[src/rtl/sprite_cfg_ctrl.sv]
// sprite_cfg_ctrl: SPI mode-0 command decoder for the sprite engine.
// Position/colour land in shadow regs and commit on next_frame.
module sprite_cfg_ctrl #(
    parameter int SPRITE_BYTES = 18,
    parameter int ADDR_W       = 5
) (
    input  logic              clk,
    input  logic              reset_n,
    input  logic              spi_sclk,
    input  logic              spi_mosi,
    input  logic              spi_cs,
    output logic              spi_miso,
    input  logic              next_frame,
    output logic [9:0]        sprite_x,
    output logic [9:0]        sprite_y,
    output logic [5:0]        color_bg,
    output logic [5:0]        color_1,
    output logic [5:0]        color_2,
    output logic              spr_wr_en,
    output logic [ADDR_W-1:0] spr_wr_addr,
    output logic [7:0]        spr_wr_data
);

    localparam logic [7:0] OP_SET_X   = 8'h01;
    localparam logic [7:0] OP_SET_Y   = 8'h02;
    localparam logic [7:0] OP_SET_COL = 8'h03;
    localparam logic [7:0] OP_WR_SPR  = 8'h04;
    localparam logic [7:0] OP_STATUS  = 8'h05;
    localparam logic [ADDR_W-1:0] LAST_ADDR = ADDR_W'(SPRITE_BYTES - 1);

    typedef enum logic [2:0] {
        S_IDLE, S_CMD, S_ARGS, S_SPRITE, S_STATUS, S_DISCARD
    } state_t;

    state_t state_q, state_d;

    logic [2:0] sclk_sr;
    logic [1:0] mosi_sr;
    logic [1:0] cs_sr;
    logic       cs_idle, sclk_rise, sclk_fall, mosi_b;
    logic [2:0] bit_cnt;
    logic [6:0] rx_sr;
    logic [7:0] rx_byte;
    logic       byte_done, is_set;
    logic [1:0] cmd_q, arg_cnt;
    logic [5:0] stage0, stage1;
    logic       arg_last, shadow_we, spr_we, stat_cap;
    logic [9:0] sh_x_q, sh_y_q, sh_x_d, sh_y_d;
    logic [5:0] sh_bg_q, sh_c1_q, sh_c2_q;
    logic [5:0] sh_bg_d, sh_c1_d, sh_c2_d;
    logic       pending, tx_armed;
    logic [7:0] frame_cnt, stat_q, tx_sr;
    logic [ADDR_W-1:0] wr_ptr;

    assign cs_idle   = cs_sr[1];
    assign mosi_b    = mosi_sr[1];
    assign sclk_rise = sclk_sr[1] & ~sclk_sr[2];
    assign sclk_fall = ~sclk_sr[1] & sclk_sr[2];
    assign rx_byte   = {rx_sr, mosi_b};
    assign byte_done = ~cs_idle & sclk_rise & (bit_cnt == 3'd7);
    assign is_set    = (rx_byte == OP_SET_X) | (rx_byte == OP_SET_Y) |
                       (rx_byte == OP_SET_COL);
    assign arg_last  = (cmd_q == 2'd3) ? (arg_cnt == 2'd2) : (arg_cnt == 2'd1);
    assign spi_miso  = (state_q == S_STATUS) & ~cs_idle & tx_sr[7];

    always_ff @(posedge clk or negedge reset_n) begin
        if (!reset_n) begin
            sclk_sr <= 3'b000;
            mosi_sr <= 2'b00;
            cs_sr   <= 2'b11;
        end else begin
            sclk_sr <= {sclk_sr[1:0], spi_sclk};
            mosi_sr <= {mosi_sr[0], spi_mosi};
            cs_sr   <= {cs_sr[0], spi_cs};
        end
    end

    always_ff @(posedge clk or negedge reset_n) begin
        if (!reset_n) begin
            bit_cnt <= 3'd0;
            rx_sr   <= 7'd0;
        end else if (cs_idle) begin
            bit_cnt <= 3'd0;
        end else if (sclk_rise) begin
            bit_cnt <= bit_cnt + 3'd1;
            rx_sr   <= {rx_sr[5:0], mosi_b};
        end
    end

    always_ff @(posedge clk or negedge reset_n) begin
        if (!reset_n) state_q <= S_IDLE;
        else          state_q <= state_d;
    end

    always_comb begin
        state_d   = state_q;
        shadow_we = 1'b0;
        spr_we    = 1'b0;
        stat_cap  = 1'b0;
        if (cs_idle) begin
            state_d = S_IDLE;
        end else begin
            unique case (state_q)
                S_IDLE: state_d = S_CMD;
                S_CMD: begin
                    if (byte_done) begin
                        unique case (1'b1)
                            is_set:               state_d = S_ARGS;
                            rx_byte == OP_WR_SPR: state_d = S_SPRITE;
                            rx_byte == OP_STATUS: begin
                                state_d  = S_STATUS;
                                stat_cap = 1'b1;
                            end
                            default:              state_d = S_DISCARD;
                        endcase
                    end
                end
                S_ARGS: begin
                    if (byte_done && arg_last) begin
                        shadow_we = 1'b1;
                        state_d   = S_DISCARD;
                    end
                end
                S_SPRITE: spr_we = byte_done;
                default: ;
            endcase
        end
    end

    always_ff @(posedge clk or negedge reset_n) begin
        if (!reset_n) begin
            cmd_q   <= 2'd0;
            arg_cnt <= 2'd0;
            stage0  <= 6'd0;
            stage1  <= 6'd0;
        end else if (cs_idle) begin
            arg_cnt <= 2'd0;
        end else if (byte_done) begin
            if (state_q == S_CMD) cmd_q <= rx_byte[1:0];
            if (state_q == S_ARGS) begin
                arg_cnt <= arg_cnt + 2'd1;
                if (arg_cnt == 2'd0) stage0 <= rx_byte[5:0];
                if (arg_cnt == 2'd1) stage1 <= rx_byte[5:0];
            end
        end
    end

    // next shadow value, so a same-cycle frame commit sees the new write
    always_comb begin
        sh_x_d  = sh_x_q;
        sh_y_d  = sh_y_q;
        sh_bg_d = sh_bg_q;
        sh_c1_d = sh_c1_q;
        sh_c2_d = sh_c2_q;
        if (shadow_we) begin
            unique case (cmd_q)
                2'd1: sh_x_d = {stage0[1:0], rx_byte};
                2'd2: sh_y_d = {stage0[1:0], rx_byte};
                default: begin
                    sh_bg_d = stage0;
                    sh_c1_d = stage1;
                    sh_c2_d = rx_byte[5:0];
                end
            endcase
        end
    end

    always_ff @(posedge clk or negedge reset_n) begin
        if (!reset_n) begin
            sh_x_q    <= 10'd0;
            sh_y_q    <= 10'd0;
            sh_bg_q   <= 6'h00;
            sh_c1_q   <= 6'h3F;
            sh_c2_q   <= 6'h30;
            sprite_x  <= 10'd0;
            sprite_y  <= 10'd0;
            color_bg  <= 6'h00;
            color_1   <= 6'h3F;
            color_2   <= 6'h30;
            pending   <= 1'b0;
            frame_cnt <= 8'd0;
        end else begin
            sh_x_q  <= sh_x_d;
            sh_y_q  <= sh_y_d;
            sh_bg_q <= sh_bg_d;
            sh_c1_q <= sh_c1_d;
            sh_c2_q <= sh_c2_d;
            if (next_frame) begin
                sprite_x  <= sh_x_d;
                sprite_y  <= sh_y_d;
                color_bg  <= sh_bg_d;
                color_1   <= sh_c1_d;
                color_2   <= sh_c2_d;
                pending   <= 1'b0;
                frame_cnt <= frame_cnt + 8'd1;
            end else if (shadow_we) begin
                pending <= 1'b1;
            end
        end
    end

    always_ff @(posedge clk or negedge reset_n) begin
        if (!reset_n) begin
            wr_ptr      <= '0;
            spr_wr_en   <= 1'b0;
            spr_wr_addr <= '0;
            spr_wr_data <= 8'd0;
        end else begin
            spr_wr_en <= spr_we;
            if (state_q != S_SPRITE) begin
                wr_ptr <= '0;
            end else if (spr_we) begin
                spr_wr_addr <= wr_ptr;
                spr_wr_data <= rx_byte;
                wr_ptr <= (wr_ptr == LAST_ADDR) ? '0 : wr_ptr + ADDR_W'(1);
            end
        end
    end

    // first falling edge in STATUS loads the byte, later ones shift
    always_ff @(posedge clk or negedge reset_n) begin
        if (!reset_n) begin
            stat_q   <= 8'd0;
            tx_sr    <= 8'd0;
            tx_armed <= 1'b0;
        end else begin
            if (stat_cap) stat_q <= {pending, frame_cnt[6:0]};
            if (state_q != S_STATUS) begin
                tx_sr    <= 8'd0;
                tx_armed <= 1'b0;
            end else if (sclk_fall) begin
                tx_armed <= 1'b1;
                tx_sr    <= tx_armed ? {tx_sr[6:0], 1'b0} : stat_q;
            end
        end
    end

endmodule

[config.mk]
export PLATFORM = asap7
export DESIGN_NAME = sprite_cfg_ctrl
export DESIGN_NICKNAME = d
export VERILOG_FILES = /design/src/rtl/sprite_cfg_ctrl.sv
export SDC_FILE = /design/constraint.sdc
export NUM_CORES = 1
export LEC_CHECK = 0
export BUFFER_PORTS_ARGS = -buffer_cell BUFx2_ASAP7_75t_R
export CAP_MARGIN = 0
export CORE_ASPECT_RATIO = 1.4
export CORE_MARGIN = 1.2
export CORE_UTILIZATION = 42
export CORNER = BC
export DETAILED_ROUTE_END_ITERATION = 8
export GPL_TIMING_DRIVEN = 0
export PLACE_DENSITY_LB_ADDON = 0.12
export SETUP_SLACK_MARGIN = 15.0
export SLEW_MARGIN = 20
export SYNTH_ARGS = -nofsm -noshare
export SYNTH_HDL_FRONTEND = slang
export SYNTH_SLANG_ARGS = --single-unit
[constraint.sdc]
# times in ps, capacitances in fF
create_clock -name clk -period 290 [get_ports clk]
set_input_delay 58 -clock clk [delete_from_list [all_inputs] [get_ports clk]]
set_output_delay 58 -clock clk [all_outputs]
set_load 1 [all_outputs]
# --- Word level (Yosys, flattened, before mapping) ---
# Cells that the tools add are included.
classes:
  n_eq_ne: 20
  n_addsub: 4
  order_cmp: 0
  n_mul: 0
  bitwise_logic: 12
  n_reduce_logical: 18
  n_mux: 40
  n_shift: 0
  div: 0
ops:
  columns: ["cell", "n"]
  rows:
  - ["2-to-1 mux 10 bit", 4]
  - ["2-to-1 mux 6 bit", 6]
  - ["2-to-1 mux 8 bit", 3]
  - ["case mux 3 bit (3 select lines)", 2]
  - ["== test 8 x 2 -> 1 bit, second input constant", 2]
  - ["== test 8 x 3 -> 1 bit, second input constant", 2]
  - ["2-to-1 mux 3 bit", 5]
  - ["2-to-1 mux 5 bit", 3]
  - ["2-to-1 mux 1 bit", 14]
  - ["nonzero test 2 bit", 6]
  - ["inequality test 3 bit, second input constant", 3]
  - ["adder 8 x 1 -> 8 bit, second input constant", 1]
  - ["== test 8 x 1 -> 1 bit, second input constant", 1]
  - ["AND reduction 4 bit", 2]
  - ["AND 1 bit", 6]
  - ["== test 2 bit, second input constant", 3]
  - ["== test 3 x 2 -> 1 bit, second input constant", 2]
  - ["== test 3 bit, second input constant", 2]
  - ["2-to-1 mux 2 bit", 3]
  - ["AND reduction 2 bit", 3]
  - ["AND reduction 3 bit", 2]
  - ["adder 5 x 1 -> 5 bit, second input constant", 1]
  - ["== test 5 bit, second input constant", 1]
  - ["== test 2 x 1 -> 1 bit, second input constant", 2]
  - ["11 further kinds", 15]
totals:
  ram_bits: 0
  wordCells: 123
  ff_bits: 157
  rom_bits: 0
  n_memories: 0
  latch_bits: 0

# --- Longest topological paths before layout ---
# Gate-level depths: netlist of the first run.
depth:
  depth_word: 10
  ltp_mapped: 8
  depth_no_buf: 5

# --- Least setup slack after synthesis of the first run ---
# No wires, ideal clock.
synth_path:
  kind: "reg-to-reg"
  start: "register bit_cnt[0]"
  end: "register color_bg[1]"
  path_buffers: 3
  required_ps: 275.4
  slack_ps: 74.4
  t_arrival_ps: 200.9
  stages_incl_launch_ff: 9
  setup_ps: 14.6
  synth_period_minus_slack_ps: 215.6
  path_cell_list: "DFFASRHQNx1 > OR2x2 > OR5x1 > BUFx6f > AO211x2 > BUFx12f > BUFx12f > AOI22x1 > AO21x2"
synth_via:
  elab_chain_cells: 7
synth_rtl:
  columns: ["item", "line_no", "rtl"]
  rows:
  - ["from (decl)", "41", "logic [2:0] bit_cnt;"]
  - ["from (signal assigned)", "85", "bit_cnt <= bit_cnt + 3'd1;"]
  - ["== test 3 bit", "60", "assign byte_done = ~cs_idle & sclk_rise & (bit_cnt == 3'd7);"]
  - ["AND 1 bit", "60", null]
  - ["logical AND 1 bit", "119", "if (byte_done && arg_last) begin"]
  - ["2-to-1 mux 1 bit", "119", null]
  - ["2-to-1 mux 1 bit", "103", "unique case (state_q)"]
  - ["2-to-1 mux 1 bit", "100", "if (cs_idle) begin"]
  - ["2-to-1 mux 6 bit", "155", "if (shadow_we) begin"]
  - ["net sh_bg_d[1]", "50", "logic [5:0] sh_bg_d, sh_c1_d, sh_c2_d;"]
  - ["to (signal assigned)", "191", "color_bg <= sh_bg_d;"]
  - ["to (decl)", "16", "output logic [5:0] color_bg,"]
# The timed path passes the listed nets, and every way through them passes these cells.
# A chain may end at the register's enable or synchronous reset.

# --- Final worst setup path of the first run ---
layout_path:
  start: "register state_q[2]"
  end: "output spi_miso"
layout_via:
  elab_chain_cells: 3
layout_rtl:
  columns: ["item", "line_no", "rtl"]
  rows:
  - ["from (decl)", "35", "state_t state_q, state_d;"]
  - ["from (signal assigned)", "92", "else state_q <= state_d;"]
  - ["== test 3 bit", "64", "assign spi_miso = (state_q == S_STATUS) & ~cs_idle & tx_sr[7];"]
  - ["AND 1 bit (2 in series)", "64", null]
  - ["to (decl)", "12", "output logic spi_miso,"]
# Every way passes these cells.

==> results of run 1 <==
power by group:
part	total, uW	switching [uW]	internal, uW
Clock	727	333	394
Combinational	251	155	95.9
Sequential	575	35.4	539
cells by family (layout without fill, tap and decap cells):
family,Yosys count,in the layout,synth area share
simple gates,175,175,0.148
other cells,1,156,0.000406
buf+inv,127,224,0.0704
flops,156,156,0.549
xor+xnor,14,14,0.0208
compound gates,197,197,0.212
stage by stage:
stage / hold slack, ps / power (uW) / utilization
finish: 4.71 / 1550 / 0.515
global route: 0.456 / 1600 / 0.515
CTS: 0.744 / 1560 / 0.515
detailed placement: 31.5 / 831 / 0.494
global placement: 30.9 / 823 / 0.490
floorplan: 30.8 / 776 / -
worst reg2reg max path, delay by kind of cell (launching register included):
kind	cells	stage delay, ps
flops	1	53
buf+inv	3	69
simple gates	2	58
compound gates	3	46
routing by layer:
metal / wire length (um) / part of all wire
M4: 125 / 0.058
M7: 0 / 0
M5: 33 / 0.015
M6: 0 / 0
M3: 1170 / 0.54
M2: 825 / 0.38
placed cells by master (no fill, tap or decap), types with 8 or more instances in the layout:
cell type                Yosys  final
AND2x2_ASAP7_75t_R          45     45
AO21x1_ASAP7_75t_R          34     34
OR2x2_ASAP7_75t_R           10     10
OA211x2_ASAP7_75t_R          8      8
BUFx3_ASAP7_75t_R            8      9
OAI21x1_ASAP7_75t_R         12     12
OA21x2_ASAP7_75t_R          45     45
DFFASRHQNx1_ASAP7_75t_R    156    156
AND3x1_ASAP7_75t_R          31     30
NOR2x1_ASAP7_75t_R          26     26
AOI22x1_ASAP7_75t_R         18     18
OR3x1_ASAP7_75t_R           17     17
BUFx10_ASAP7_75t_R           0     16
OAI22x1_ASAP7_75t_R         20     20
INVx1_ASAP7_75t_R           77     77
NAND2x1_ASAP7_75t_R         29     29
AO21x2_ASAP7_75t_R          10     10
TIEHIx1_ASAP7_75t_R          1    156
AOI21x1_ASAP7_75t_R         43     43
OR4x1_ASAP7_75t_R            8      8
BUFx2_ASAP7_75t_R           39    100
XNOR2x2_ASAP7_75t_R          9      9
flip-flops by register name, summed over array words and instances (netlist names), 7 cells and up:
signal / cells
sh_x_q: 10
sh_y_q: 10
sprite_x: 10
sprite_y: 10
spr_wr_data: 8
stat_q: 8
tx_sr: 8
frame_cnt: 7
rx_sr: 7
final timing paths:
path / start / to / slack [ps] / depth (start not counted)
worst max register to register: bit_cnt[0] / sprite_y[7] / 55 / 8
worst max-delay path: state_q[2] / spi_miso / 34 / 4
worst min register to register: sclk_sr[0] / sclk_sr[1] / 29 / 1
min in group asynchronous: reset_n / color_bg[0] / 11 / 2
worst min-delay path: spi_cs / cs_sr[0] / 5 / 2
max in group asynchronous: reset_n / cs_sr[1] / 146 / 4
cell type report:
type,count,area share
Clock inverter,12,0.00814
Tie cell,156,0.0529
Tap cell,138,0.0312
Multi-Input combinational cell,386,0.318
Sequential cell,156,0.458
Clock buffer,20,0.0298
Timing Repair Buffer,65,0.0428
Buffer,50,0.0327
Inverter,77,0.0261
repair_timing:
| item | 4_1_cts | 5_1_grt |
|---|---|---|
| resized for setup | 1 | 0 |
| endpoints found under the setup margin | 1 | 0 |
| hold endpoints to repair | 15 | 0 |
| setup buffers | 1 | 0 |
| hold buffers | 4 | 0 |
==> impl_summary.log, run 1 <==
INFO  metric period_share = 0.883
INFO  metric clkSlewWorstSetupHoldPaths = 13 ps
INFO  metric wp_data_arrival = 198 ps
INFO  metric power_per_cell_area = 12000 nW/um2
INFO  metric drtAntennaViolNets = 0
INFO  metric combined_area_of_the_multi_input_logic_cells = 41.0 um2
INFO  metric avgSynthCellArea = 0.161 um2
INFO  metric critPathLaunchType = flop
INFO  metric cp_data_required_time = 232 ps
INFO  metric h_tree_level_count = 4
INFO  metric drt-wirelength-per-cell = 2.03 um
INFO  metric yosys.cell_count.top_type = DFFASRHQNx1_ASAP7_75t_R
INFO  metric initial_core_util = 0.430
INFO  metric run_status = completed
INFO  metric finalClockSkew = 4.71 ps
INFO  metric drt-pass1-iter-count = 3
INFO  metric pre_cts_ws = 61.0 ps
INFO  metric end_kind = output pin
INFO  metric footprint_of_the_flip_flops_and_latches = 59.1 um2
INFO  metric static-leakage-power = 0.0619 uW
INFO  metric groute.layer.m3.usage = 0.172
INFO  metric dpl_hpwl = 1550 um
INFO  metric dr.first_iter.drc_count = 163
INFO  metric clockRootBuffer = BUFx4_ASAP7_75t_R
INFO  metric placedCellCount = 1023
INFO  metric busiest_grt_layer = M2
INFO  metric critical_path.cell_chain = INVx1 -> AND3x2 -> AND3x1 -> BUFx2
INFO  metric yosys_warnings = 1
INFO  metric synth_largest_type_area_fraction = 0.549
INFO  metric grt_overflow = 0
INFO  metric maximum_ir_drop_on_the_vdd_rail = 0.00525 V
INFO  metric die_area = 340 um2
INFO  metric first_global_vias = 6649
INFO  metric cts.path.max_buffers = 2
INFO  metric areaGrowthSynthToFinish = 19.7%
INFO  metric crit_buf_inv = 2
INFO  metric totalWireLength = 2150 um
INFO  metric drive_gt1_frac = 0.309
INFO  metric floorplan.rows = 69
INFO  metric critical_path.top_delay_family = simple AND/OR/NAND/NOR gates
INFO  metric vias = 6887
INFO  metric synth.yosys.seq_area_share = 0.549
INFO  metric clk-insertion-delay-late = 64 ps
INFO  metric n_antenna_cell = 0
INFO  metric post-route-drc-count = 0
INFO  metric global_route.usage.m4 = 0.0226
INFO  metric final-hold-violation-count = 0
INFO  metric timing.final.crit_period = 256 ps
INFO  metric final_report_max_slew_violation_count = 0
INFO  metric tritoncts = built
INFO  metric core = 250 um2
INFO  metric cap_viol_max_count = 0
INFO  metric worst_setup_slack_after_layout = 33.8 ps
INFO  metric instances_no_fill = 1060
INFO  metric netlist_area = 108 um2
INFO  metric cell_count_after_synthesis = 670
INFO  metric cts-buffers-inserted = 17
INFO  metric post-route-cell-area = 129 um2
INFO  metric grt_start_max_net_pins = 53
INFO  metric post_synth_most_frequent_cells = DFFASRHQNx1_ASAP7_75t_R, INVx1_ASAP7_75t_R, AND2x2_ASAP7_75t_R, OA21x2_ASAP7_75t_R, AOI21x1_ASAP7_75t_R
INFO  metric timing.critical_path.slowest_cell_delay = 43 ps
INFO  metric grtUsagem2 = 0.178
INFO  metric finalSetupViolations = 0
INFO  metric ioPinCount = 59
INFO  metric floorplan.die.height = 21.4 um
INFO  metric buffer_ports.inserted = 57
INFO  metric filler_cell_count = 1275
INFO  metric crit_path_top_delay_cell = DFFASRHQNx1_ASAP7_75t_R
INFO  metric routabilityCongestion = 0.573
INFO  metric dpl-instance-area = 124 um2
INFO  metric synthArstFlopShare = 1.00
INFO  metric synthTopCellsByArea = DFFASRHQNx1_ASAP7_75t_R, AOI21x1_ASAP7_75t_R, OA21x2_ASAP7_75t_R, AND2x2_ASAP7_75t_R, INVx1_ASAP7_75t_R
INFO  metric cts.sinks = 156
INFO  metric fmaxAchievable = 3900 MHz
INFO  metric path_class = reg -> out
INFO  metric viasPerCell = 6.50
INFO  metric worstPathMaxFanout = 10
INFO  metric grt_usage = 0.0802
INFO  metric synth_area_leader_cell = DFFASRHQNx1_ASAP7_75t_R
INFO  metric relative_slew_slack = 0.534
INFO  metric netlist-cell-type-count = 30
INFO  metric finalNetCount = 915
INFO  metric tightest_slew = 149 ps
INFO  metric fp.dieW = 15.9 um
INFO  metric synth.ff_latch_count = 156
INFO  metric final.setup.tns = 0 ps
INFO  metric grt_pass1_wl = 3490 um
INFO  metric setup_repair_after_global_routing_missed_its_margin = false
INFO  metric synth-main-ff-cell = DFFASRHQNx1_ASAP7_75t_R
INFO  metric worst_hold_path_type = in -> reg
No activity file was read; power rests on OpenSTA's default activity.
==> inputs of run 2 (changes only) <==
clock period = 280 ps   (was 290 ps; I/O delays follow)
==> impl_summary.log, run 2 (same netlist as run 1, synthesis figures left out) <==
INFO  metric tritoncts = built
INFO  metric floorplan.rows = 69 (unchanged)
INFO  metric routabilityCongestion = 0.573 (unchanged)
INFO  metric end_kind = output pin
INFO  metric areaGrowthSynthToFinish = 19.9%
INFO  metric cts.sinks = 156 (unchanged)
INFO  metric drtAntennaViolNets = 0 (unchanged)
INFO  metric totalWireLength = 2150 um (unchanged)
INFO  metric critPathLaunchType = flop
INFO  metric static-leakage-power = 0.0621 uW (+0.21%)
INFO  metric tightest_slew = 151 ps (+1.71 ps)
INFO  metric first_global_vias = 6655 (+0.090%)
INFO  metric wp_data_arrival = 198 ps (about the same)
INFO  metric grt_pass1_wl = 3490 um (about the same)
INFO  metric m4RoutedLength = 122 um (-2.4%)
INFO  metric finalSetupViolations = 0 (unchanged)
INFO  metric run_status = completed
INFO  metric crit_path_top_delay_cell = DFFASRHQNx1_ASAP7_75t_R
INFO  metric viasPerCell = 6.52 (+0.37%)
INFO  metric clockRootBuffer = BUFx4_ASAP7_75t_R
INFO  metric fmaxAchievable = 3930 MHz
INFO  metric cts-buffers-inserted = 17 (unchanged)
INFO  metric finalClockSkew = 4.68 ps (-0.0316 ps)
INFO  metric buffer_ports.inserted = 57 (unchanged)
INFO  metric cp_data_required_time = 224 ps (-8 ps)
INFO  metric dr.first_iter.drc_count = 160 (-1.8%)
INFO  metric timing.critical_path.slowest_cell_delay = 43 ps (about the same)
INFO  metric maximum_ir_drop_on_the_vdd_rail = 0.00543 V (+3.5%)
INFO  metric drt-wirelength-per-cell = 2.02 um (-0.28%)
INFO  metric power_per_cell_area = 12400 nW/um2 (+3.4%)
INFO  metric final_report_max_slew_violation_count = 0 (unchanged)
INFO  metric drive_gt1_frac = 0.311 (+0.00224)
INFO  metric dpl_hpwl = 1550 um (unchanged)
INFO  metric initial_core_util = 0.430 (unchanged)
INFO  metric worstPathMaxFanout = 10 (unchanged)
INFO  metric cap_viol_max_count = 0 (unchanged)
INFO  metric m3WireLength = 1170 um (+0.17%)
INFO  metric core = 250 um2 (unchanged)
INFO  metric grt_overflow = 0 (unchanged)
INFO  metric die_area = 340 um2 (unchanged)
INFO  metric relative_slew_slack = 0.529 (-0.00535)
INFO  metric worst_hold_path_type = in -> async
INFO  metric n_antenna_cell = 0 (unchanged)
INFO  metric pre_cts_ws = 51.0 ps (-10.0 ps)
INFO  metric routedLengthm2 = 825 um (unchanged)
INFO  metric grt_usage = 0.0802 (unchanged)
INFO  metric cts.path.max_buffers = 2 (unchanged)
INFO  metric path_class = reg -> out
INFO  metric drt-pass1-iter-count = 3 (unchanged)
INFO  metric post-route-drc-count = 0 (unchanged)
INFO  metric worst_setup_slack_after_layout = 25.7 ps (-8.11 ps)
INFO  metric critical_path.cell_chain = INVx1 -> AND3x2 -> AND3x1 -> BUFx2
INFO  metric mostFrequentLayoutCells = DFFASRHQNx1_ASAP7_75t_R, TIEHIx1_ASAP7_75t_R, BUFx2_ASAP7_75t_R
INFO  metric h_tree_level_count = 4 (unchanged)
INFO  metric setup_repair_after_global_routing_missed_its_margin = false
INFO  metric ioPinCount = 59 (unchanged)
INFO  metric floorplan.die.height = 21.4 um (unchanged)
INFO  metric fp.dieW = 15.9 um (unchanged)
INFO  metric timing.final.crit_period = 254 ps
INFO  metric vias = 6932 (+0.65%)
INFO  metric grt_start_max_net_pins = 53 (unchanged)
INFO  metric period_share = 0.908
INFO  metric final_layout_worst_hold_slack = 9.24 ps (+4.52 ps)
INFO  metric clk-insertion-delay-late = 64 ps (about the same)
INFO  metric final-hold-violation-count = 0 (unchanged)
INFO  metric finalNetCount = 918 (+0.33%)
INFO  metric clkSlewWorstSetupHoldPaths = 13 ps (about the same)
[run 2: cell count changes in the layout (fill, tap and decap cells not counted)]
cell and change:
BUFx2_ASAP7_75t_R +3
[run 2: worst paths after layout]
path	to	slack, ps	depth (start not counted)	start
max	spi_miso	26	4	state_q[2]
min	color_bg[0]	9	2	reset_n
max reg2reg	sprite_y[7]	44	8	bit_cnt[0]
min reg2reg	sclk_sr[1]	29	1	sclk_sr[0]
max in group asynchronous	cs_sr[1]	137	4	reset_n
min in group clk	cs_sr[0]	14	3	spi_cs
[run 2: worst max-delay path, delay by kind of cell, from the launching register on]
kind | cells | cell delay (ps)
buf+inv | 2 | 34
flops | 1 | 43
simple gates | 2 | 55
[run 2: metal layers]
| layer | track usage | vias up | share of wire |
|---|---|---|---|
| M7 | 0 | - | 0 |
| M1 | - | 2556 | - |
| M6 | 0 | 0 | 0 |
| M5 | 0.0174 | 0 | 0.015 |
| M2 | 0.178 | 4066 | 0.38 |
| M4 | 0.0226 | 42 | 0.057 |
| M3 | 0.172 | 268 | 0.54 |
[run 2: final cells by class]
class / count / area, um2
fillers: 1281 / 121
flip-flops and latches: 156 / 59.1
multi-input cells: 386 / 41.0
tie cells: 156 / 6.82
repair buffers: 68 / 5.74
plain buffers: 50 / 4.21
well taps: 138 / 4.02
clock buffers: 20 / 3.85
inverters: 77 / 3.37
clock inverters: 12 / 1.05
[run 2: metrics by stage]
step	power, uW	cells	utilization	instance area (um2)	TNS [ps]
floorplan	804	825	-	115	0
global placement	852	1020	0.490	123	-905
detailed placement	861	1023	0.494	124	0
CTS	1620	1062	0.516	129	0
global route	1660	1063	0.516	129	0
finish	1610	1063	0.516	129	0
[run 2: report_power, final]
| group | internal (uW) | total (uW) | switching (uW) |
|---|---|---|---|
| Combinational | 100 | 261 | 161 |
| Sequential | 559 | 595 | 36.6 |
| Clock | 408 | 753 | 345 |
| Total | 1070 | 1610 | 542 |
[run 2: repair_timing]
action	in CTS	in global routing
endpoints found under the setup margin	1	0
hold buffers	6	1
setup buffers	1	0
gates resized for setup	1	0
hold endpoints to repair	19	1
==> inputs of run 3 (changes only) <==
RECOVER_POWER = 100   (was unset)
==> impl_summary.log, run 3 (same netlist as run 1, synthesis figures left out) <==
INFO  metric static-leakage-power = 0.0601 uW (-3.1%)
INFO  metric grt_pass1_wl = 3490 um (unchanged)
INFO  metric final_layout_worst_hold_slack = 10.5 ps (+1.26 ps)
INFO  metric n_antenna_cell = 0 (unchanged)
INFO  metric run_status = completed
INFO  metric cap_viol_max_count = 0 (unchanged)
INFO  metric combined_area_of_the_multi_input_logic_cells = 40.7 um2 (-0.75%)
INFO  metric ioPinCount = 59 (unchanged)
INFO  metric pre_cts_ws = 51.0 ps (unchanged)
INFO  metric launch_point_of_the_critical_path = bit_cnt[0]
INFO  metric rr_endpoint = color_bg[4]
INFO  metric reg2reg_slack = 19 ps (-25 ps)
INFO  metric grt_start_max_net_pins = 53 (unchanged)
INFO  metric relative_slew_slack = 0.377 (-0.152)
INFO  metric vias = 6964 (+0.46%)
INFO  metric fmaxAchievable = 3830 MHz (-2.7%)
INFO  metric viasPerCell = 6.55 (+0.46%)
INFO  metric drtAntennaViolNets = 0 (unchanged)
INFO  metric die_area = 340 um2 (unchanged)
INFO  metric drive_gt1_frac = 0.307 (-0.00432)
INFO  metric timing.final.crit_period = 261 ps (+7.00 ps)
INFO  metric dpl_hpwl = 1550 um (unchanged)
INFO  metric cts.sinks = 156 (unchanged)
INFO  metric end_kind = flop
INFO  metric worstPathMaxFanout = 10 (unchanged)
INFO  metric first_global_vias = 6655 (unchanged)
INFO  metric period_share = 0.933 (+0.0250)
INFO  metric cp_data_required_time = 327 ps (+103 ps)
INFO  metric maximum_ir_drop_on_the_vdd_rail = 0.00544 V (+0.11%)
INFO  metric rr_startpoint = bit_cnt[0]
INFO  metric initial_core_util = 0.430 (unchanged)
INFO  metric drt-wirelength-per-cell = 2.03 um (+0.23%)
INFO  metric tightest_slew = 199 ps (+48.6 ps)
INFO  metric critPathLaunchType = flop
INFO  metric finalClockSkew = 4.71 ps (+0.0353 ps)
INFO  metric wp_data_arrival = 309 ps (+110 ps)
INFO  metric cts-buffers-inserted = 17 (unchanged)
INFO  metric totalWireLength = 2160 um (+0.23%)
INFO  metric post_layout_total_power = 1600 uW (-0.32%)
INFO  metric r2r_cells = 8 (unchanged)
INFO  metric setup_repair_after_global_routing_missed_its_margin = false
INFO  metric path_class = reg -> reg
INFO  metric clockRootBuffer = BUFx4_ASAP7_75t_R
INFO  metric cts.path.max_buffers = 2 (unchanged)
INFO  metric floorplan.die.height = 21.4 um (unchanged)
INFO  metric clkSlewWorstSetupHoldPaths = 13 ps (about the same)
INFO  metric buffer_ports.inserted = 57 (unchanged)
INFO  metric dr.first_iter.drc_count = 174 (+8.8%)
INFO  metric final.setup.tns = 0 ps (unchanged)
INFO  metric layout.core_utilization = 0.510 (-0.00565)
INFO  metric footprint_of_the_flip_flops_and_latches = 59.1 um2 (unchanged)
INFO  metric drt-pass1-iter-count = 3 (unchanged)
INFO  metric areaGrowthSynthToFinish = 18.6%
INFO  metric post-route-drc-count = 0 (unchanged)
INFO  metric filler_cell_count = 1292 (+0.86%)
INFO  metric floorplan.rows = 69 (unchanged)
INFO  metric grt_usage = 0.0802 (unchanged)
INFO  metric grt_overflow = 0 (unchanged)
INFO  metric power_per_cell_area = 12500 nW/um2 (+0.78%)
INFO  metric final-hold-violation-count = 0 (unchanged)
INFO  metric finalNetCount = 918 (unchanged)
INFO  metric worst_hold_path_type = in -> async
INFO  metric clk-insertion-delay-late = 64 ps (about the same)
INFO  metric tritoncts = built
INFO  metric worst_setup_slack_after_layout = 18.7 ps (-7.00 ps)
INFO  metric fp.dieW = 15.9 um (unchanged)
INFO  metric final_report_max_slew_violation_count = 0 (unchanged)
INFO  metric mostFrequentLayoutCells = DFFASRHQNx1_ASAP7_75t_R, TIEHIx1_ASAP7_75t_R, BUFx2_ASAP7_75t_R
INFO  metric routabilityCongestion = 0.573 (unchanged)
INFO  metric finalSetupViolations = 0 (unchanged)
INFO  metric core = 250 um2 (unchanged)
INFO  metric h_tree_level_count = 4 (unchanged)
run 3: cell count changes in the layout (fill, tap and decap cells not counted), moves of 2 or more:
cell	previous run	this run
BUFx3_ASAP7_75t_R	9	4
BUFx2_ASAP7_75t_R	103	114
BUFx16f_ASAP7_75t_R	3	0
NOR2x1_ASAP7_75t_R	26	28
NOR2x2_ASAP7_75t_R	2	0
run 3: what timing repair did:
| item | in CTS | in global routing |
|---|---|---|
| resized for setup | 1 | 0 |
| endpoints found under the setup margin | 1 | 0 |
| hold buffers | 6 | 1 |
| setup buffers | 1 | 0 |
| hold endpoints to repair | 19 | 1 |
run 3: layer usage:
metal / GRT usage / wire length [um] / up-vias
M3: 0.172 / 1170 / 257
M5: 0.0174 / 36 / 0
M2: 0.178 / 830 / 4106
M6: 0 / 0 / 0
M7: 0 / 0 / -
M1: - / - / 2556
M4: 0.0226 / 120 / 45
run 3: final cells by class:
cell class / count / share of cell area
clock inverter: 12 / 0.00821
clock buffer: 20 / 0.0301
tie: 156 / 0.0534
buffer: 50 / 0.0303
timing repair buffer: 68 / 0.0389
inverter: 77 / 0.0264
sequential: 156 / 0.463
tap: 138 / 0.0315
multi-input combinational: 386 / 0.318
run 3: stage by stage:
stage	instances	area, um2
final	1063	128
after global routing	1063	128
after CTS	1062	129
after detailed placement	1023	124
after global placement	1020	123
after floorplan	825	115
run 3: how the worst max path moves through the flow:
stage | cells after the start | end | slack, ps
2_1_floorplan | 8 | color_bg[1] | 64
3_3_place_gp | 1 | sh_c2_q[4] | -59
3_5_place_dp | 8 | sprite_y[7] | 51
4_1_cts | 4 | spi_miso | 23
5_1_grt | 4 | spi_miso | 11
6_report | 8 | color_bg[4] | 19
run 3: worst max-delay path, stage by stage (launching register included):
cell,delay (ps)
DFFASRHQNx1_ASAP7_75t_R,53
OR2x2_ASAP7_75t_R,23
OR5x1_ASAP7_75t_R,32
BUFx2_ASAP7_75t_R,23
AO211x2_ASAP7_75t_R,23
BUFx12f_ASAP7_75t_R,15
BUFx2_ASAP7_75t_R,31
AOI22x1_ASAP7_75t_R,22
AO21x2_ASAP7_75t_R,19
run 3: power breakdown:
| part | total [uW] | internal, uW | switching [uW] |
|---|---|---|---|
| logic | 255 | 95.1 | 159 |
| registers | 596 | 559 | 36.8 |
| clock network | 753 | 408 | 346 |
| total | 1600 | 1060 | 542 |
